File: config.mk
export PLATFORM = ihp-sg13g2
export DESIGN_NAME = pc_sequencer
export DESIGN_NICKNAME = d
export VERILOG_FILES = /design/src/rtl/cpu_pkg.sv /design/src/rtl/sat_counter.sv /design/src/rtl/pc_sequencer.sv
export SDC_FILE = /design/constraint.sdc
export NUM_CORES = 1
export LEC_CHECK = 0
export ABC_CLOCK_PERIOD_IN_PS = 3100
export BUFFER_PORTS_ARGS = -buffer_cell sg13g2_buf_2
export CORE_ASPECT_RATIO = 1.25
export CORE_MARGIN = 20
export CORE_UTILIZATION = 51
export CTS_BUF_LIST = sg13g2_buf_4 sg13g2_buf_8 sg13g2_buf_16
export DETAILED_ROUTE_END_ITERATION = 7
export GPL_TIMING_DRIVEN = 0
export HOLD_SLACK_MARGIN = 0.02
export PLACE_DENSITY = 0.81
export SETUP_SLACK_MARGIN = 0.5
export SKIP_CTS_REPAIR_TIMING = 1
export SYNTH_ARGS = -nofsm -noshare
export SYNTH_HDL_FRONTEND = slang
export SYNTH_SLANG_ARGS = --single-unit
File: constraint.sdc
create_clock -name clk -period 3.1 [get_ports clk]
set_clock_uncertainty 0.05 [all_clocks]
set_input_delay 0.465 -clock clk [delete_from_list [all_inputs] [get_ports clk]]
set_output_delay 0.465 -clock clk [all_outputs]
set_load 0.02 [all_outputs]
File: src/rtl/cpu_pkg.sv
// Shared definitions for the CPU-side control blocks: word width, pipeline depth and
// the PC sequencer state set.
package cpu_pkg;

    localparam int WORD_W     = 32;
    localparam int PIPE_DEPTH = 5;

    typedef enum logic [2:0] {
        IDLE  = 3'd0,
        RUN   = 3'd1,
        DRAIN = 3'd2,
        DONE  = 3'd3,
        ERROR = 3'd4
    } seq_state_t;

endpackage

File: src/rtl/sat_counter.sv
// Up-counter that sticks at all-ones instead of wrapping; clr has priority over inc.
module sat_counter #(
    parameter int W = 32
) (
    input  logic         clk,
    input  logic         rst,
    input  logic         clr,
    input  logic         inc,
    output logic [W-1:0] count
);

    always_ff @(posedge clk or posedge rst) begin
        if (rst) begin
            count <= '0;
        end else if (clr) begin
            count <= '0;
        end else if (inc && (count != '1)) begin
            count <= count + 1'b1;
        end
    end

endmodule

File: src/rtl/pc_sequencer.sv
// Fetch-address sequencer above the pipelined core: PC register, stall watchdog,
// end-of-program drain and performance counters.
//
//  state | meaning
//  IDLE  | after reset, pc parked at RESET_PC, waiting for start
//  RUN   | fetching; pc follows next_addr whenever pc_write=1
//  DRAIN | last fetch issued, waiting DRAIN_CYCLES clocks for the pipe to empty
//  DONE  | program finished, counters frozen, start re-runs
//  ERROR | watchdog or misaligned next_addr, sticky until start or rst
module pc_sequencer
    import cpu_pkg::*;
#(
    parameter logic [WORD_W-1:0] RESET_PC     = 32'h0000_0000,
    parameter logic [WORD_W-1:0] END_PC       = 32'h0000_0100,
    parameter int                DRAIN_CYCLES = PIPE_DEPTH - 1,
    parameter int                STALL_LIMIT  = 8,
    parameter int                CNT_W        = 32
) (
    input  logic              clk,
    input  logic              rst,
    input  logic              start,
    input  logic [WORD_W-1:0] next_addr,
    input  logic              pc_write,
    output logic [WORD_W-1:0] pc,
    output logic              busy,
    output logic              done,
    output logic              error,
    output logic [CNT_W-1:0]  cycle_cnt,
    output logic [CNT_W-1:0]  stall_cnt,
    output logic [CNT_W-1:0]  fetch_cnt
);

    localparam logic [2:0] ST_IDLE  = IDLE;
    localparam logic [2:0] ST_RUN   = RUN;
    localparam logic [2:0] ST_DRAIN = DRAIN;
    localparam logic [2:0] ST_DONE  = DONE;
    localparam logic [2:0] ST_ERROR = ERROR;

    localparam int                DRAIN_W    = $clog2(DRAIN_CYCLES) + 1;
    localparam logic [DRAIN_W-1:0] DRAIN_LOAD = DRAIN_W'(DRAIN_CYCLES - 1);
    localparam int                STALL_W    = $clog2(STALL_LIMIT) + 1;
    localparam logic [STALL_W-1:0] STALL_LAST = STALL_W'(STALL_LIMIT - 1);

    logic [2:0]         state;
    logic [DRAIN_W-1:0] drain_tmr;
    logic [STALL_W-1:0] stall_run;

    logic in_run;
    logic in_drain;
    logic launch;
    logic misaligned;
    logic advance;
    logic stalled;

    assign in_run     = (state == ST_RUN);
    assign in_drain   = (state == ST_DRAIN);
    assign launch     = start && ((state == ST_IDLE) || (state == ST_DONE) || (state == ST_ERROR));
    assign misaligned = (next_addr[1:0] != 2'b00);
    assign advance    = in_run && pc_write && !misaligned;
    assign stalled    = in_run && !pc_write;

    assign busy  = in_run || in_drain;
    assign done  = (state == ST_DONE);
    assign error = (state == ST_ERROR);

    always_ff @(posedge clk or posedge rst) begin
        if (rst) begin
            state     <= ST_IDLE;
            pc        <= RESET_PC;
            drain_tmr <= '0;
            stall_run <= '0;
        end else begin
            case (state)
                ST_IDLE, ST_DONE, ST_ERROR: begin
                    if (start) begin
                        pc        <= RESET_PC;
                        stall_run <= '0;
                        drain_tmr <= DRAIN_LOAD;
                        // An empty program has nothing to fetch and goes straight to drain.
                        state     <= (END_PC == RESET_PC) ? ST_DRAIN : ST_RUN;
                    end
                end
                ST_RUN: begin
                    if (pc_write) begin
                        if (misaligned) begin
                            state <= ST_ERROR;
                        end else begin
                            pc        <= next_addr;
                            stall_run <= '0;
                            if (next_addr == END_PC) begin
                                drain_tmr <= DRAIN_LOAD;
                                state     <= ST_DRAIN;
                            end
                        end
                    end else begin
                        stall_run <= stall_run + 1'b1;
                        if (stall_run == STALL_LAST) begin
                            state <= ST_ERROR;
                        end
                    end
                end
                ST_DRAIN: begin
                    if (drain_tmr == '0) begin
                        state <= ST_DONE;
                    end else begin
                        drain_tmr <= drain_tmr - 1'b1;
                    end
                end
                default: state <= ST_IDLE;
            endcase
        end
    end

    sat_counter #(.W(CNT_W)) u_cycle_cnt (
        .clk   (clk),
        .rst   (rst),
        .clr   (launch),
        .inc   (in_run || in_drain),
        .count (cycle_cnt)
    );

    sat_counter #(.W(CNT_W)) u_stall_cnt (
        .clk   (clk),
        .rst   (rst),
        .clr   (launch),
        .inc   (stalled),
        .count (stall_cnt)
    );

    sat_counter #(.W(CNT_W)) u_fetch_cnt (
        .clk   (clk),
        .rst   (rst),
        .clr   (launch),
        .inc   (advance),
        .count (fetch_cnt)
    );

endmodule

File: ihp-sg13g2_excerpts/config.mk
# Some lines of ihp-sg13g2/config.mk
# The design's config.mk overrides what is set with ?=.
export DONT_USE_CELLS += \
sg13g2_lgcp_1 \
sg13g2_sighold \
sg13g2_slgcp_1 \
sg13g2_dfrbp_2
export IO_PLACER_V ?= Metal2
export IO_PLACER_H ?= Metal3
export CORE_MARGIN ?= 17.5
export PLACE_DENSITY ?= 0.65
export MIN_ROUTING_LAYER    ?= Metal2
export MAX_ROUTING_LAYER    ?= Metal5
File: ihp-sg13g2_excerpts/tech.lef
# Some lines of ihp-sg13g2/lef/sg13g2_tech.lef
LAYER Metal1
  TYPE ROUTING ;
  DIRECTION HORIZONTAL ;
  PITCH 0.42 ;
  WIDTH 0.16 ;
END Metal1
LAYER Metal2
  TYPE ROUTING ;
  DIRECTION VERTICAL ;
  PITCH 0.48 ;
  WIDTH 0.20 ;
END Metal2
LAYER Metal3
  TYPE ROUTING ;
  DIRECTION HORIZONTAL ;
  PITCH 0.42 ;
  WIDTH 0.20 ;
END Metal3
LAYER Metal4
  TYPE ROUTING ;
  DIRECTION VERTICAL ;
  PITCH 0.48 ;
  WIDTH 0.20 ;
END Metal4
LAYER Metal5
  TYPE ROUTING ;
  DIRECTION HORIZONTAL ;
  PITCH 0.42 ;
  WIDTH 0.20 ;
END Metal5
# Some lines of ihp-sg13g2/lef/sg13g2_stdcell.lef
SITE CoreSite
  CLASS CORE ;
  SIZE 0.48 BY 3.78 ;
END CoreSite
File: ihp-sg13g2_excerpts/setRC.tcl
# Some lines of ihp-sg13g2/setRC.tcl
# Resistance in kohm and capacitance in pF, per um of wire. Final timing uses extracted values instead.
set_layer_rc -layer Metal2 -resistance 2.53519E-03 -capacitance 1.69121E-04
set_layer_rc -layer Metal3 -resistance 1.54329E-03 -capacitance 1.82832E-04
set_layer_rc -layer Metal4 -resistance 6.31424E-04 -capacitance 1.66454E-04
set_layer_rc -layer Metal5 -resistance 6.84051E-04 -capacitance 8.57431E-05
set_wire_rc -signal -resistance 2.07259E-03 -capacitance 1.73072E-04
set_wire_rc -clock -resistance 2.48603E-03 -capacitance 1.44812E-04
File: ihp-sg13g2_excerpts/cells.lib
/* Excerpt of the cell library that the flow read, with its values unchanged. It holds, for a
   selection of cell families, the type with the most total area after synthesis of the first run.
   It also covers part of the worst setup path after layout of the first run. Delay tables are given
   for some arcs of that path, cut to the rows and columns near its slews and loads. Other cells,
   attributes and tables are omitted. */
/* ihp-sg13g2/lib/sg13g2_stdcell_typ_1p20V_25C.lib */
library (sg13g2_stdcell_typ_1p20V_25C) {
  delay_model : table_lookup;
  capacitive_load_unit (1,pf);
  leakage_power_unit : "1pW";
  time_unit : "1ns";
  voltage_unit : "1V";
  nom_temperature : 25;
  nom_voltage : 1.2;
  operating_conditions (sg13g2_stdcell_typ_1p20V_25C) {
    process : 1;
    temperature : 25;
    voltage : 1.2;
  }
  lu_table_template (TIMING_DELAY_7x7ds1) {
    variable_1 : input_net_transition;
    variable_2 : total_output_net_capacitance;
  }
  cell (sg13g2_a21oi_1) {
    area : 9.072;
    cell_leakage_power : 114.477;
    pin (Y) {
      direction : "output";
      function : "!((A1*A2)+B1)";
      timing () {
        related_pin : "A1";
        timing_sense : negative_unate;
        timing_type : combinational;
        cell_rise (TIMING_DELAY_7x7ds1) {
          index_1 ("0.0186, 0.0966, 0.174");
          index_2 ("0.0234, 0.039");
          values ( \
            "0.178703, 0.268736", \
            "0.211162, 0.301619", \
            "0.238452, 0.33006" \
          );
        }
      }
    }
    pin (A1) {
      direction : "input";
      capacitance : 0.00301392;
    }
    pin (A2) {
      direction : "input";
      capacitance : 0.00304949;
    }
    pin (B1) {
      direction : "input";
      capacitance : 0.00287829;
    }
  }
  cell (sg13g2_buf_1) {
    area : 7.2576;
    pin (X) {
      direction : "output";
      function : "A";
      timing () {
        related_pin : "A";
        timing_sense : positive_unate;
        timing_type : combinational;
        cell_rise (TIMING_DELAY_7x7ds1) {
          index_1 ("0.0186, 0.0966, 0.174, 0.3294, 0.6408");
          index_2 ("0.001, 0.0234, 0.039, 0.0648");
          values ( \
            "0.0497009, 0.115315, 0.158891, 0.230819", \
            "0.0829743, 0.149228, 0.192875, 0.26469", \
            "0.103788, 0.170779, 0.214343, 0.286279", \
            "0.132908, 0.202704, 0.246186, 0.317797", \
            "0.172056, 0.249008, 0.292117, 0.363637" \
          );
        }
      }
    }
    pin (A) {
      direction : "input";
      capacitance : 0.00226339;
    }
  }
  cell (sg13g2_dfrbpq_1) {
    area : 48.9888;
    cell_leakage_power : 510.516;
    pin (Q) {
      direction : "output";
      function : "IQ";
      timing () {
        related_pin : "CLK";
        timing_sense : non_unate;
        timing_type : rising_edge;
        cell_rise (TIMING_DELAY_7x7ds1) {
          index_1 ("0.0186, 0.0966");
          index_2 ("0.001, 0.0234, 0.039");
          values ( \
            "0.156312, 0.221556, 0.264872", \
            "0.193883, 0.259702, 0.303134" \
          );
        }
      }
    }
    pin (CLK) {
      direction : "input";
      capacitance : 0.00276968;
    }
    pin (D) {
      direction : "input";
      capacitance : 0.00141962;
    }
    pin (RESET_B) {
      direction : "input";
      capacitance : 0.00508666;
    }
    ff (IQ,IQN) {
      clear : "RESET_B'";
      clocked_on : "CLK";
      next_state : "D";
    }
  }
  cell (sg13g2_nand3b_1) {
    area : 12.7008;
    pin (Y) {
      direction : "output";
      function : "!(!A_N*B*C)";
      timing () {
        related_pin : "B";
        timing_sense : negative_unate;
        timing_type : combinational;
        cell_fall (TIMING_DELAY_7x7ds1) {
          index_1 ("0.0186, 0.0966, 0.174");
          index_2 ("0.001, 0.0234");
          values ( \
            "0.0562315, 0.19242", \
            "0.0810279, 0.225939", \
            "0.0980159, 0.25704" \
          );
        }
      }
    }
    pin (A_N) {
      direction : "input";
      capacitance : 0.00222256;
    }
    pin (B) {
      direction : "input";
      capacitance : 0.00297309;
    }
    pin (C) {
      direction : "input";
      capacitance : 0.00298984;
    }
  }
  cell (sg13g2_o21ai_1) {
    area : 9.072;
    cell_leakage_power : 126.64;
    pin (Y) {
      direction : "output";
      function : "!((A1+A2)*B1)";
    }
    pin (A1) {
      direction : "input";
      capacitance : 0.00337155;
    }
    pin (A2) {
      direction : "input";
      capacitance : 0.0033406;
    }
    pin (B1) {
      direction : "input";
      capacitance : 0.00320963;
    }
  }
}
**Use of the excerpt's cells after synthesis of the first run**

Instances and area:

| library cell | number | area of all instances (sq um) |
|---|---|---|
| dfrbpq_1 | 138 | 6760.5 |
| o21ai_1 | 103 | 934.4 |
| a21oi_1 | 69 | 626.0 |
| buf_1 | 43 | 312.1 |
| nand3b_1 | 7 | 88.9 |
| types not in the excerpt (26) | 495 | 4895.1 |
| all cells | 855 | 13616.9 |

**Cell delays on the worst setup path of the routed design of the first run**

With extracted wires. A load is pins plus wire; the timer also models wire resistance, so a delay can differ from the table's value at that load.

- Path kind: flip-flop to flip-flop
- Launch clock arrival: 0.3602 ns

Arcs:

| library cell | timing arc | transitions | input wire delay (ns) | input transition (ns) | output load (pF) | cell delay (ns) |
|---|---|---|---|---|---|---|
| dfrbpq_1 | CLK -> Q | rise -> rise | 0.0000 | 0.0247 | 0.0068 | 0.1762 |
| buf_2 | A -> X | rise -> rise | 0.0001 | 0.0381 | 0.0120 | 0.0822 |
| buf_1 | A -> X | rise -> rise | 0.0001 | 0.0357 | 0.0411 | 0.1716 |
| nand3b_1 | B -> Y | rise -> fall | 0.0009 | 0.1725 | 0.0125 | 0.1788 |
| a21oi_1 | A1 -> Y | fall -> rise | 0.0002 | 0.1383 | 0.0286 | 0.2557 |
| buf_1 | A -> X | rise -> rise | 0.0008 | 0.2554 | 0.0138 | 0.1582 |
| buf_1 | A -> X | rise -> rise | 0.0001 | 0.0691 | 0.0392 | 0.1810 |
| buf_2 | A -> X | rise -> rise | 0.0002 | 0.1650 | 0.0237 | 0.1506 |
| buf_1 | A -> X | rise -> rise | 0.0002 | 0.0617 | 0.0411 | 0.1828 |
| buf_1 | A -> X | rise -> rise | 0.0006 | 0.1725 | 0.0204 | 0.1610 |
| buf_1 | A -> X | rise -> rise | 0.0003 | 0.0919 | 0.0479 | 0.2148 |
| a21oi_1 | B1 -> Y | rise -> fall | 0.0010 | 0.1997 | 0.0039 | 0.0720 |

- Arrival time: 2.3495 ns
- Data required time: 3.2828 ns
- Slack: 0.9333 ns

==> results.md, run 1 <==
- Run status: finished with violations
- Violated checks: max-fanout violations
- Global routing usage on Metal2: 25.9%
- Worst-path fanout max: 8
- Syn Inst Count: between 800 and 900
- Number of global-route vias before repair: 7,222
- Most frequently used flop master after synthesis: sg13g2_dfrbpq_1
- Sequential element share of the synthesized area: 49.6%
- Ordered cell list for the critical path: buf_2 -> buf_1 -> nand3b_1 -> a21oi_1 -> buf_1 -> buf_1 -> buf_2 -> buf_1 -> buf_1 -> buf_1 -> a21oi_1
- Fraction of Metal4 tracks used by global routing: 0.446%
- Post-synthesis cell type with the largest combined area: sg13g2_dfrbpq_1
- Kind of critical path: reg -> reg
- Count of state elements after synthesis: roughly 140
- Critical path startpoint category: register
- Initial antenna violation count: 0
- Final cell count without fillers: 1,139
- End point of the critical path: u_fetch_cnt.count[4]
- Post-synthesis simple-gate area fraction: 27.6%
- Final critical path time including I/O delays and setup: about 2200 ps
- Top-Level Pins: 167
- Global-route wire length before repair: approximately 50 mm
- Core footprint: approximately 0.026 mm^2
- Ranking of synthesized cells by instance count: sg13g2_dfrbpq_1 (138), sg13g2_o21ai_1 (103), sg13g2_a21oi_1 (69), sg13g2_inv_1 (67), sg13g2_nand2_1 (59)
- Starting density of the core: 52.5%
- Kind of cell with the highest combined delay on the critical path: buffers and inverters
- Mean area per synthesized cell: 15.9 um^2
- Post-Place Cell Area: 0.0156 mm^2
- CTS clk-pin slew, worst paths: 30 ps
- Pin count of the biggest net entering global routing: 17
- Layout Cell Area excl Fill: 0.0171 mm^2
- Source-to-sink clock delay at the later pin of the worst-skew pair: 360 ps
- Remaining DRCs: 0
- Final wirelength: 31.5 mm
- Number of well taps: 0
- Total routing resource utilization after global routing: 10.2%
- Final HPWL from detailed placement: 24.3 mm
- Hold Violations, Final: 0
- Fraction of synthesized cell area in xor and xnor cells: 0.533%
- Largest buffer count on any clock path: 3
- Clock buffer count from CTS: 49
- Number of pins with negative max-slew slack in the final report: 0
- Ranking of synthesized cells by area: sg13g2_dfrbpq_1 (50%), sg13g2_o21ai_1 (6.9%), sg13g2_a21oi_1 (4.6%), sg13g2_or3_1 (4.1%), sg13g2_nand4_1 (3.7%)
- Startpoint of the most critical setup path: state[0]
- Yosys Warn Count: 1
- Setup violators final: 0
- H-tree depth: 5
- Clock root buffer: sg13g2_buf_8
- Highest Clock Rate: 462 MHz
- Worst voltage drop across the vdd grid: around 7.4 mV
- Unique masters post-synth: 31
- Area growth from synthesis to final layout: 25.6%
- Die width: 186 um
- Tot Pwr: between 5 and 6 mW
- GR Util Metal3: 15.5%
- Fraction of final layout cells with drive strength greater than 1: about a fifth
- Number of sinks on the clock net: between 100 and 150
- Vias/cell: around 6.5
- Critical Path Stages: 11
- Number of detailed-routing iterations run before antenna repair: 5
- Max-Slew Margin vs Limit: 85.7%
- Main combinational cell family by area after synthesis: simple AND/OR/NAND/NOR gates
- Vertical die dimension: 223 um
- Slowest cell delay on critical path: approximately 260 ps
- Slowest stage cell on the critical path: sg13g2_a21oi_1
- Vias after detailed routing: 7,365
- Endpoint class of the critical path: register
- Area share of the leading cell type in the synthesized netlist: 49.6%
- Setup_tns: 0 ps
- Crit path required time: 3280 ps
- Data arrival time of the critical path: 2350 ps
- Setup WS post-layout: 933 ps
- P per Cell Area: ~350 mW/mm^2
- CP most frequent cell: sg13g2_buf_1
- Worst reg2reg path depth: 11
- Total grt overflow: 0
- Pins over their fanout limit: 1
- Fill cell count: 1,270
- Syn Std Cell Area: 0.0136 mm^2
- WL per Instance: around 28 um
- Complex-gate fraction of the synthesized area: between 10% and 20%
- R2r setup slk: 930 ps
- Worst setup slack before clock tree synthesis: 895 ps
- Antenna cells: 0
- Routability congestion estimate from global placement: ~0.58
- Static Leakage: about 660 nW
- Worst-margin pin slew: between 300 and 400 ps
- Standard-cell rows: 47
- Post-DRT Antenna Nets: 0
- CTS tree: done
- Number of instances in the placed design: between 1,000 and 1,500
- Final period utilization: 69.9%
- First-iteration detailed-routing DRC count: between 400 and 500
- Mux contribution to synthesized area: 3.06%
- Hold crit path type: in -> reg
- Most common cell in the synthesized netlist: sg13g2_dfrbpq_1
- Total nets after synthesis: 891
- End of the worst register-to-register path: u_fetch_cnt.count[4]
- Net count reported at finish: 1,167
- Gr busiest metal: Metal2
- Reg-to-Reg Start: state[0]
- Critical path buffer and inverter count: 8
- Max-cap violations: 0
- Port Buffers: 165
- Unrepaired setup endpoints after global routing: no
- Die outline area: 0.0415 mm^2
sequential cells by signal, summed over array words and instances (netlist names):
signal             count
pc                    32
u_cycle_cnt.count     32
u_fetch_cnt.count     32
u_stall_cnt.count     32
stall_run              4
drain_tmr              3
state                  3
metrics by stage:
| step | utilization [%] | hold WS (ps) |
|---|---|---|
| floorplan | - | 202 |
| global placement | 58.3 | 215 |
| detailed placement | 60.0 | 214 |
| CTS | 66.0 | 192 |
| global route | 66.0 | 187 |
| finish | 66.0 | 216 |
tightest hold or removal path: cells and delay by family:
kind | cells | cell delay, ps
buffers and inverters | 1 | 60
AOI/OAI and AO/OA | 1 | 40
and+or+nand+nor | 1 | 30
kinds of logic (layout without fill, tap and decap cells):
logic type	Yosys count	in the layout
AND/OR/NAND/NOR	377	377
AO/OA/AOI/OAI	186	186
flip-flops	138	138
buffers and inverters	126	410
multiplexers	23	23
XOR/XNOR	5	5
cell usage in the layout, fill, tap and decap left out, types with 7 or more instances in the layout:
cell / n
sg13g2_o21ai_1: 103
sg13g2_nor2b_1: 16
sg13g2_and3_1: 13
sg13g2_nand3_1: 43
sg13g2_inv_1: 76
sg13g2_mux2_1: 23
sg13g2_or2_1: 11
sg13g2_nand2_1: 59
sg13g2_buf_2: 177
sg13g2_or3_1: 44
sg13g2_and2_1: 21
sg13g2_buf_16: 16
sg13g2_nand4_1: 46
sg13g2_nor3_1: 19
sg13g2_a21oi_1: 69
sg13g2_and4_1: 20
sg13g2_nor4_1: 17
sg13g2_buf_8: 35
sg13g2_dfrbpq_1: 138
sg13g2_buf_1: 103
sg13g2_nor2_1: 45
sg13g2_nand3b_1: 7
how the worst min path moves through the flow:
| stage | to | startpoint | cells past startpoint |
|---|---|---|---|
| after global routing | pc[11] | next_addr[11] | 3 |
| final | pc[21] | next_addr[21] | 3 |
| after CTS | pc[18] | next_addr[18] | 3 |
| after detailed placement | drain_tmr[2] | drain_tmr[2] | 1 |
| after global placement | drain_tmr[2] | drain_tmr[2] | 1 |
| after floorplan | drain_tmr[2] | drain_tmr[2] | 1 |
layout make-up:
type                    count  area (um^2)  share of cell area [%]
clock inverters            10         54.4                   0.318
clock buffers              49         1500                    8.79
repair buffers            225         1930                    11.3
flip-flops and latches    138         6760                    39.5
plain buffers              59          497                    2.91
multi-input cells         591         5990                    35.0
inverters                  67          367                    2.14
per-layer routing:
layer,share of wire (%),up-vias,wire [um]
Metal1,-,3707,-
Metal2,52,3382,16300
Metal3,43,274,13700
Metal4,5.0,2,1580
Metal5,0.0032,-,1
power breakdown:
| group | switching [mW] | total [mW] | internal [mW] |
|---|---|---|---|
| combinational | 0.641 | 0.993 | 0.352 |
| clock | 0.644 | 2.18 | 1.54 |
| sequential | 0.0889 | 2.80 | 2.71 |
Note: power is estimated with default switching activity, not from simulation.
==> run 2: changes to the inputs <==
--- a/config.mk
+++ b/config.mk
@@ -5,16 +5,17 @@
 export SDC_FILE = /design/constraint.sdc
 export NUM_CORES = 1
 export LEC_CHECK = 0
-export ABC_CLOCK_PERIOD_IN_PS = 3100
+export ABC_AREA = 1
+export ABC_CLOCK_PERIOD_IN_PS = 2000
 export BUFFER_PORTS_ARGS = -buffer_cell sg13g2_buf_2
 export CORE_ASPECT_RATIO = 1.25
 export CORE_MARGIN = 20
-export CORE_UTILIZATION = 51
+export CORE_UTILIZATION = 56
 export CTS_BUF_LIST = sg13g2_buf_4 sg13g2_buf_8 sg13g2_buf_16
 export DETAILED_ROUTE_END_ITERATION = 7
 export GPL_TIMING_DRIVEN = 0
 export HOLD_SLACK_MARGIN = 0.02
-export PLACE_DENSITY = 0.81
+export PLACE_DENSITY = 0.85
 export SETUP_SLACK_MARGIN = 0.5
 export SKIP_CTS_REPAIR_TIMING = 1
 export SYNTH_ARGS = -nofsm -noshare
==> constraint.sdc (replaced) <==
create_clock -name clk -period 2 [get_ports clk]
set_clock_uncertainty 0.05 [all_clocks]
set_input_delay 0.3 -clock clk [delete_from_list [all_inputs] [get_ports clk]]
set_output_delay 0.3 -clock clk [all_outputs]
set_load 0.02 [all_outputs]
==> run 2 against run 1 <==
Net effect:
- the flow finishes with violations (max-fanout violations, negative setup slack)
- register-to-register slack got worse by 1300 ps
- global-route usage up 1.6 points
- clock power grew 58%
- count of clock-buffer cells in the layout stayed put
- non-clock buffer count increased by 95
- via count is 14% higher
- combinational power rose to 3.3 times the previous value
- cell count rose by 18%
- synthesized cell count is 9.8% higher
- maximum frequency decreased by 9.8%
- largest power group unchanged
==> results.md, run 2 <==
- Yosys Warn Count: 1
- Die width: approximately 180 um
- Number of sinks on the clock net: 138
- Routed wire length on Metal3: between 15 and 20 mm
- Slowest cell delay on critical path: 220 ps
- H-tree depth: 5
- Total grt overflow: 0
- Final hold slack: 56.5 ps
- Vias after detailed routing: 8,364
- Run status: finished with violations
- Port Buffers: between 150 and 200
- Worst voltage drop across the vdd grid: 16.6 mV
- Number of well taps: 0
- Area share of the leading cell type in the synthesized netlist: approximately half
- Vias/cell: 6.22
- Most frequently used flop master after synthesis: sg13g2_dfrbpq_1
- Clock root buffer: sg13g2_buf_8
- Count of state elements after synthesis: roughly 140
- Critical path buffer and inverter count: 1
- Most frequent standard cell in the layout excluding fill and tap cells: sg13g2_buf_2
- Ranking of synthesized cells by area: sg13g2_dfrbpq_1 (51%), sg13g2_nand2_1 (9.8%), sg13g2_o21ai_1 (6.7%), sg13g2_inv_1 (6.6%), sg13g2_nor2_1 (5.1%)
- Post-synthesis cell type with the largest combined area: sg13g2_dfrbpq_1
- Unique masters post-synth: 27
- Core footprint: ~0.023 mm^2
- Number of global-route vias before repair: 7,175
- Final wirelength: 39.9 mm
- First-iteration detailed-routing DRC count: 666
- Final period utilization: 120%
- Pins over their fanout limit: 1
- Area growth from synthesis to final layout: 45.2%
- Violated checks: max-fanout violations, negative setup slack
- Setup violators final: 95
- Worst-margin pin slew: 302 ps
- Mean area per synthesized cell: 14.1 um^2
- Global-route wire length before repair: 50.0 mm
- Ordered cell list for the critical path: buf_2 -> nand3_1 -> nor3_2 -> nand2_2 -> nor3_2 -> nand2_2 -> nor2_2 -> nand2_2 -> nor2_2 -> nand2_2 -> nor3_2 -> nand2_2 -> nor2_2 -> nand3_1 -> nand2b_1 -> nor2_2 -> nor2_2 -> nor2_1
- Most common cell in the synthesized netlist: sg13g2_nand2_1
- Max-cap violations: 0
- Number of pins with negative max-slew slack in the final report: 0
- Remaining DRCs: 0
- Die outline area: 0.0376 mm^2
- Ranking of synthesized cells by instance count: sg13g2_nand2_1 (179), sg13g2_inv_1 (161), sg13g2_dfrbpq_1 (138), sg13g2_o21ai_1 (98), sg13g2_nor2_1 (92)
- Hold crit path type: in -> reg
- Antenna cells: 0
- Fraction of final layout cells with drive strength greater than 1: 32.1%
- Total routing resource utilization after global routing: 11.8%
- Standard-cell rows: 44
- Initial antenna violation count: 0
- Static Leakage: 412 nW
- Pin count of the biggest net entering global routing: 17
- Largest buffer count on any clock path: 3
- Vertical die dimension: ~210 um
- Unrepaired setup endpoints after global routing: yes
- Setup_tns: -20,590 ps
- Crit path required time: 2180 ps
- Top-Level Pins: 167
- Max-Slew Margin vs Limit: 87.9%
- Worst-path fanout max: 4
- Routed length on Metal2: between 15 and 20 mm
- R2r setup slk: -400 ps
- Clock buffer count from CTS: 49
- Most used cells in the layout excluding fill and tap cells: sg13g2_buf_2 (186), sg13g2_inv_1 (165), sg13g2_buf_1 (146)
- Endpoint class of the critical path: register
- Syn Std Cell Area: 0.0132 mm^2
- Kind of critical path: reg -> reg
- CTS clk-pin slew, worst paths: roughly 30 ps
- Final HPWL from detailed placement: between 20 and 30 mm
- Source-to-sink clock delay at the later pin of the worst-skew pair: 370 ps
- Net count reported at finish: approximately 1,400
- Starting density of the core: 58.1%
- Sequential element share of the synthesized area: 51.2%
- Routability congestion estimate from global placement: 0.659
- Number of detailed-routing iterations run before antenna repair: 5
- CTS tree: done
- Final Util: 84.3%
- Post-DRT Antenna Nets: 0
- Critical path startpoint category: register
- Data arrival time of the critical path: 2580 ps
- Highest Clock Rate: about 420 MHz
- P per Cell Area: 576 mW/mm^2
- Metal4 Wirelength: 3.99 mm
- WL per Instance: 29.6 um
- Kind of cell with the highest combined delay on the critical path: simple AND/OR/NAND/NOR gates
- Syn Inst Count: about 940
- Final critical path time including I/O delays and setup: 2400 ps
- Slowest stage cell on the critical path: sg13g2_nand3_1
- Total nets after synthesis: approximately 1,000
- Setup WS post-layout: -403 ps
- Hold Violations, Final: 0
## run 2: cell count changes after synthesis, moves of 19 or more
cell,delta
sg13g2_inv_1,+94
sg13g2_or3_1,-44
sg13g2_nor2_1,+47
sg13g2_mux2_1,-23
sg13g2_buf_1,-22
sg13g2_nand2_1,+120
sg13g2_and2_1,-19
sg13g2_nand4_1,-19
sg13g2_and4_1,-20
## run 2: routing by layer
layer | GRT usage, % | vias to the layer above | share of wire (%)
Metal3 | 18.2 | 545 | 41
Metal2 | 29.7 | 3892 | 49
Metal1 | - | 3921 | -
Metal4 | 0.611 | 6 | 10
Metal5 | 0 | - | 0.14
## run 2: through the flow
stage	worst slack, ps	cells	instance area (um^2)	total power, mW
floorplan	30.6	939	13600	5.62
global placement	-315	1105	15200	6.26
detailed placement	-553	1161	15600	6.47
CTS	-581	1223	17100	9.86
global route	-518	1345	19200	11.4
finish	-403	1345	19200	11.0
## run 2: cells by family after synthesis
group	synth area share [%]
flops	51.2
buf+inv	9.22
compound gates	11.4
xor+xnor	0.879
simple gates	27.3
## run 2: power breakdown
| part | switching [mW] | total (mW) | internal [mW] |
|---|---|---|---|
| clock network | 1.05 | 3.44 | 2.39 |
| logic | 1.78 | 3.30 | 1.52 |
| registers | 0.141 | 4.31 | 4.17 |
| total | 2.97 | 11.0 | 8.07 |
## run 2: layout make-up
type,count,area [um^2]
timing repair buffer,344,3580
multi-input combinational,603,5650
clock inverter,13,70.8
fill,757,3570
sequential,138,6800
clock buffer,49,1500
buffer,35,630
inverter,163,943
## run 2: final timing paths
path / cells past startpoint / start / to
max: 18 / u_stall_cnt.count[0] / u_stall_cnt.count[22]
min: 3 / next_addr[23] / pc[23]
min in group asynchronous: 3 / rst / u_stall_cnt.count[30]
min reg2reg: 2 / pc[13] / pc[13]
max in group asynchronous: 6 / rst / u_cycle_cnt.count[21]
max reg2reg: 18 / u_stall_cnt.count[0] / u_stall_cnt.count[22]
## run 2: tightest hold or removal path, cell delays in order
cell            delay (ps)
sg13g2_buf_2            60
sg13g2_nand2_1          40
sg13g2_o21ai_1          40
==> run 3: changes to the inputs <==
--- a/config.mk
+++ b/config.mk
@@ -8,9 +8,11 @@
 export ABC_AREA = 1
 export ABC_CLOCK_PERIOD_IN_PS = 2000
 export BUFFER_PORTS_ARGS = -buffer_cell sg13g2_buf_2
+export CELL_PAD_IN_SITES_DETAIL_PLACEMENT = 0
+export CELL_PAD_IN_SITES_GLOBAL_PLACEMENT = 1
 export CORE_ASPECT_RATIO = 1.25
 export CORE_MARGIN = 20
-export CORE_UTILIZATION = 56
+export CORE_UTILIZATION = 43
 export CTS_BUF_LIST = sg13g2_buf_4 sg13g2_buf_8 sg13g2_buf_16
 export DETAILED_ROUTE_END_ITERATION = 7
 export GPL_TIMING_DRIVEN = 0
==> run 3 against run 2 <==
Net effect:
- the run still ends with max-fanout violations, negative setup slack unresolved
- setup slack better by 16 ps
- combinational power is 14% higher
- critical path depth up 10
- first-iteration DRC count is 38% lower
- die area grew 24%
- power increased by 4.1%
- non-clock buffer count increased by 52
- critical path type unchanged
- largest cell class unchanged
==> results.md, run 3 (synthesis gave the netlist of run 2 again) <==
- WL per Instance: 26.1 um
- Top-Level Pins: 167
- Remaining DRCs: 0
- Post-Place Cell Area: 0.0156 mm^2
- Post-DRT Antenna Nets: 0
- Data arrival time of the critical path: 2580 ps
- Tot Pwr: 11.5 mW
- Die outline area: between 0.04 and 0.05 mm^2
- Area used by sequential logic in the layout: 0.00680 mm^2
- CTS clk-pin slew, worst paths: 30 ps
- Unrepaired setup endpoints after global routing: yes
- R2r setup slk: -390 ps
- Vias/cell: 5.56
- Standard-cell rows: 51
- Highest Clock Rate: 419 MHz
- Setup violators final: 93
- Static Leakage: 800 nW
- Area growth from synthesis to final layout: 49.4%
- Worst-path fanout max: 3
- Antenna cells: 0
- Global routing usage on Metal2: a little under a quarter
- Area of the multi-input gates: 0.00574 mm^2
- GR Util Metal3: 15.7%
- CP most frequent cell: sg13g2_buf_1
- Final HPWL from detailed placement: 25.6 mm
- Crit path required time: roughly 2200 ps
- Share of total power in the clock network: 29.8%
- Vertical die dimension: about 240 um
- P per Cell Area: 583 mW/mm^2
- Max-Slew Margin vs Limit: about nine tenths
- Number of detailed-routing iterations run before antenna repair: 4
- Routed wire length on Metal3: 15.8 mm
- Hold crit path type: in -> reg
- Metal4 Wirelength: around 1.4 mm
- Count of cells along the worst hold path: 3
- Number of pins with negative max-slew slack in the final report: 0
- Fraction of Metal4 tracks used by global routing: 0%
- Max-cap violations: 0
- First-iteration detailed-routing DRC count: 411
- Number of global-route vias before repair: about 7,100
- Port Buffers: 166
- CTS tree: done
- Final wirelength: 36.5 mm
- Slowest stage cell on the critical path: sg13g2_dfrbpq_2
- Endpoint class of the critical path: register
- Fill cell count: around 1,600
- Most frequent standard cell in the layout excluding fill and tap cells: sg13g2_buf_1
- Final critical path time including I/O delays and setup: 2390 ps
- Die width: 197 um
- Slowest cell delay on critical path: 200 ps
- Gr busiest metal: Metal2
- Worst-margin pin slew: 300 ps
- Initial antenna violation count: 0
- Source-to-sink clock delay at the later pin of the worst-skew pair: 370 ps
- Psw: 3.03 mW
- Hold Violations, Final: 0
- H-tree depth: 5
- Clock buffer count from CTS: approximately 50
- Routed length on Metal2: 19.3 mm
- Number of sinks on the clock net: 138
- Most used cells in the layout excluding fill and tap cells: sg13g2_buf_1 (194), sg13g2_buf_2 (189), sg13g2_inv_1 (162)
- Core footprint: 0.0302 mm^2
- Setup WS post-layout: -388 ps
- Total routing resource utilization after global routing: 9.42%
- Run status: finished with violations
- Number of well taps: 0
- Violated checks: max-fanout violations, negative setup slack
- Switching Share: 26.4%
- Combinational Power Share: 32.8%
- Routability congestion estimate from global placement: 0.601
- Internal power: ~8.5 mW
- Worst voltage drop across the vdd grid: 12.8 mV
- Fraction of final layout cells with drive strength greater than 1: approximately a third
- Largest buffer count on any clock path: 3
- Pin count of the biggest net entering global routing: 17
- Pins over their fanout limit: 1
- Final cell count without fillers: roughly 1,400
- Clock root buffer: sg13g2_buf_8
- Layout Cell Area excl Fill: 0.0197 mm^2
- Fraction of power consumed by sequential logic: between 30 and 40%
- Final period utilization: 119%
- Global-route wire length before repair: 49.7 mm
- Number of instances in the placed design: 1,161
- Net count reported at finish: ~1,400
- Vias after detailed routing: 7,775
- Kind of critical path: reg -> reg
- Starting density of the core: 43.8%
- Worst reg2reg path depth: 28
- Critical path startpoint category: register
- Total grt overflow: 0
run 3: changes by cell type in the layout (fill, tap and decap cells not counted), moves of 3 or more:
| cell | delta |
|---|---|
| sg13g2_buf_1 | +48 |
| sg13g2_buf_2 | +3 |
| sg13g2_inv_1 | -3 |
| sg13g2_inv_4 | +3 |
| sg13g2_nand2_1 | -19 |
| sg13g2_nand2_2 | +19 |
| sg13g2_nor3_1 | -3 |
| sg13g2_nor3_2 | +3 |
run 3: worst max-delay path: cells and delay by family, from the launching register on:
kind,cells,cell delay (ps)
buffers and inverters,23,1680
and+or+nand+nor,4,270
AOI/OAI and AO/OA,1,50
DFF,1,200
run 3: layer usage:
| layer | up-vias | part of all wire [%] |
|---|---|---|
| Metal2 | 3535 | 53 |
| Metal3 | 200 | 43 |
| Metal4 | 0 | 3.8 |
| Metal5 | - | 0 |
| Metal1 | 4040 | - |
run 3: final timing paths:
kind	startpoint	end
max	u_fetch_cnt.count[0]	u_fetch_cnt.count[4]
min	next_addr[4]	pc[4]
max reg2reg	u_fetch_cnt.count[0]	u_fetch_cnt.count[4]
max in group asynchronous	rst	u_cycle_cnt.count[6]
min reg2reg	drain_tmr[2]	drain_tmr[2]
min in group asynchronous	rst	u_fetch_cnt.count[31]
run 3: cell type report:
cell class / count / area share [%]
sequential: 138 / 34.5
buffer: 35 / 3.24
inverter: 163 / 4.90
multi-input combinational: 603 / 29.1
clock inverter: 14 / 0.386
timing repair buffer: 396 / 20.3
clock buffer: 49 / 7.62
run 3: metrics by stage:
stage	TNS [ps]	util, %	hold slack [ps]	setup slack, ps
global route	-35370	65.4	23.2	-526
CTS	-38420	56.8	27.1	-589
global placement	-23530	50.2	216	-412
floorplan	0	-	207	30.6
finish	-20500	65.4	50.2	-388
detailed placement	-36130	51.6	215	-569
run 3: power groups by stage:
stage	combinational, mW	clock (mW)	sequential (mW)
finish	3.77	3.43	4.30
global route	4.00	3.59	4.32
CTS	2.18	3.45	4.30
detailed placement	2.18	0	4.32
global placement	2.01	0	4.33
floorplan	1.19	0	4.43
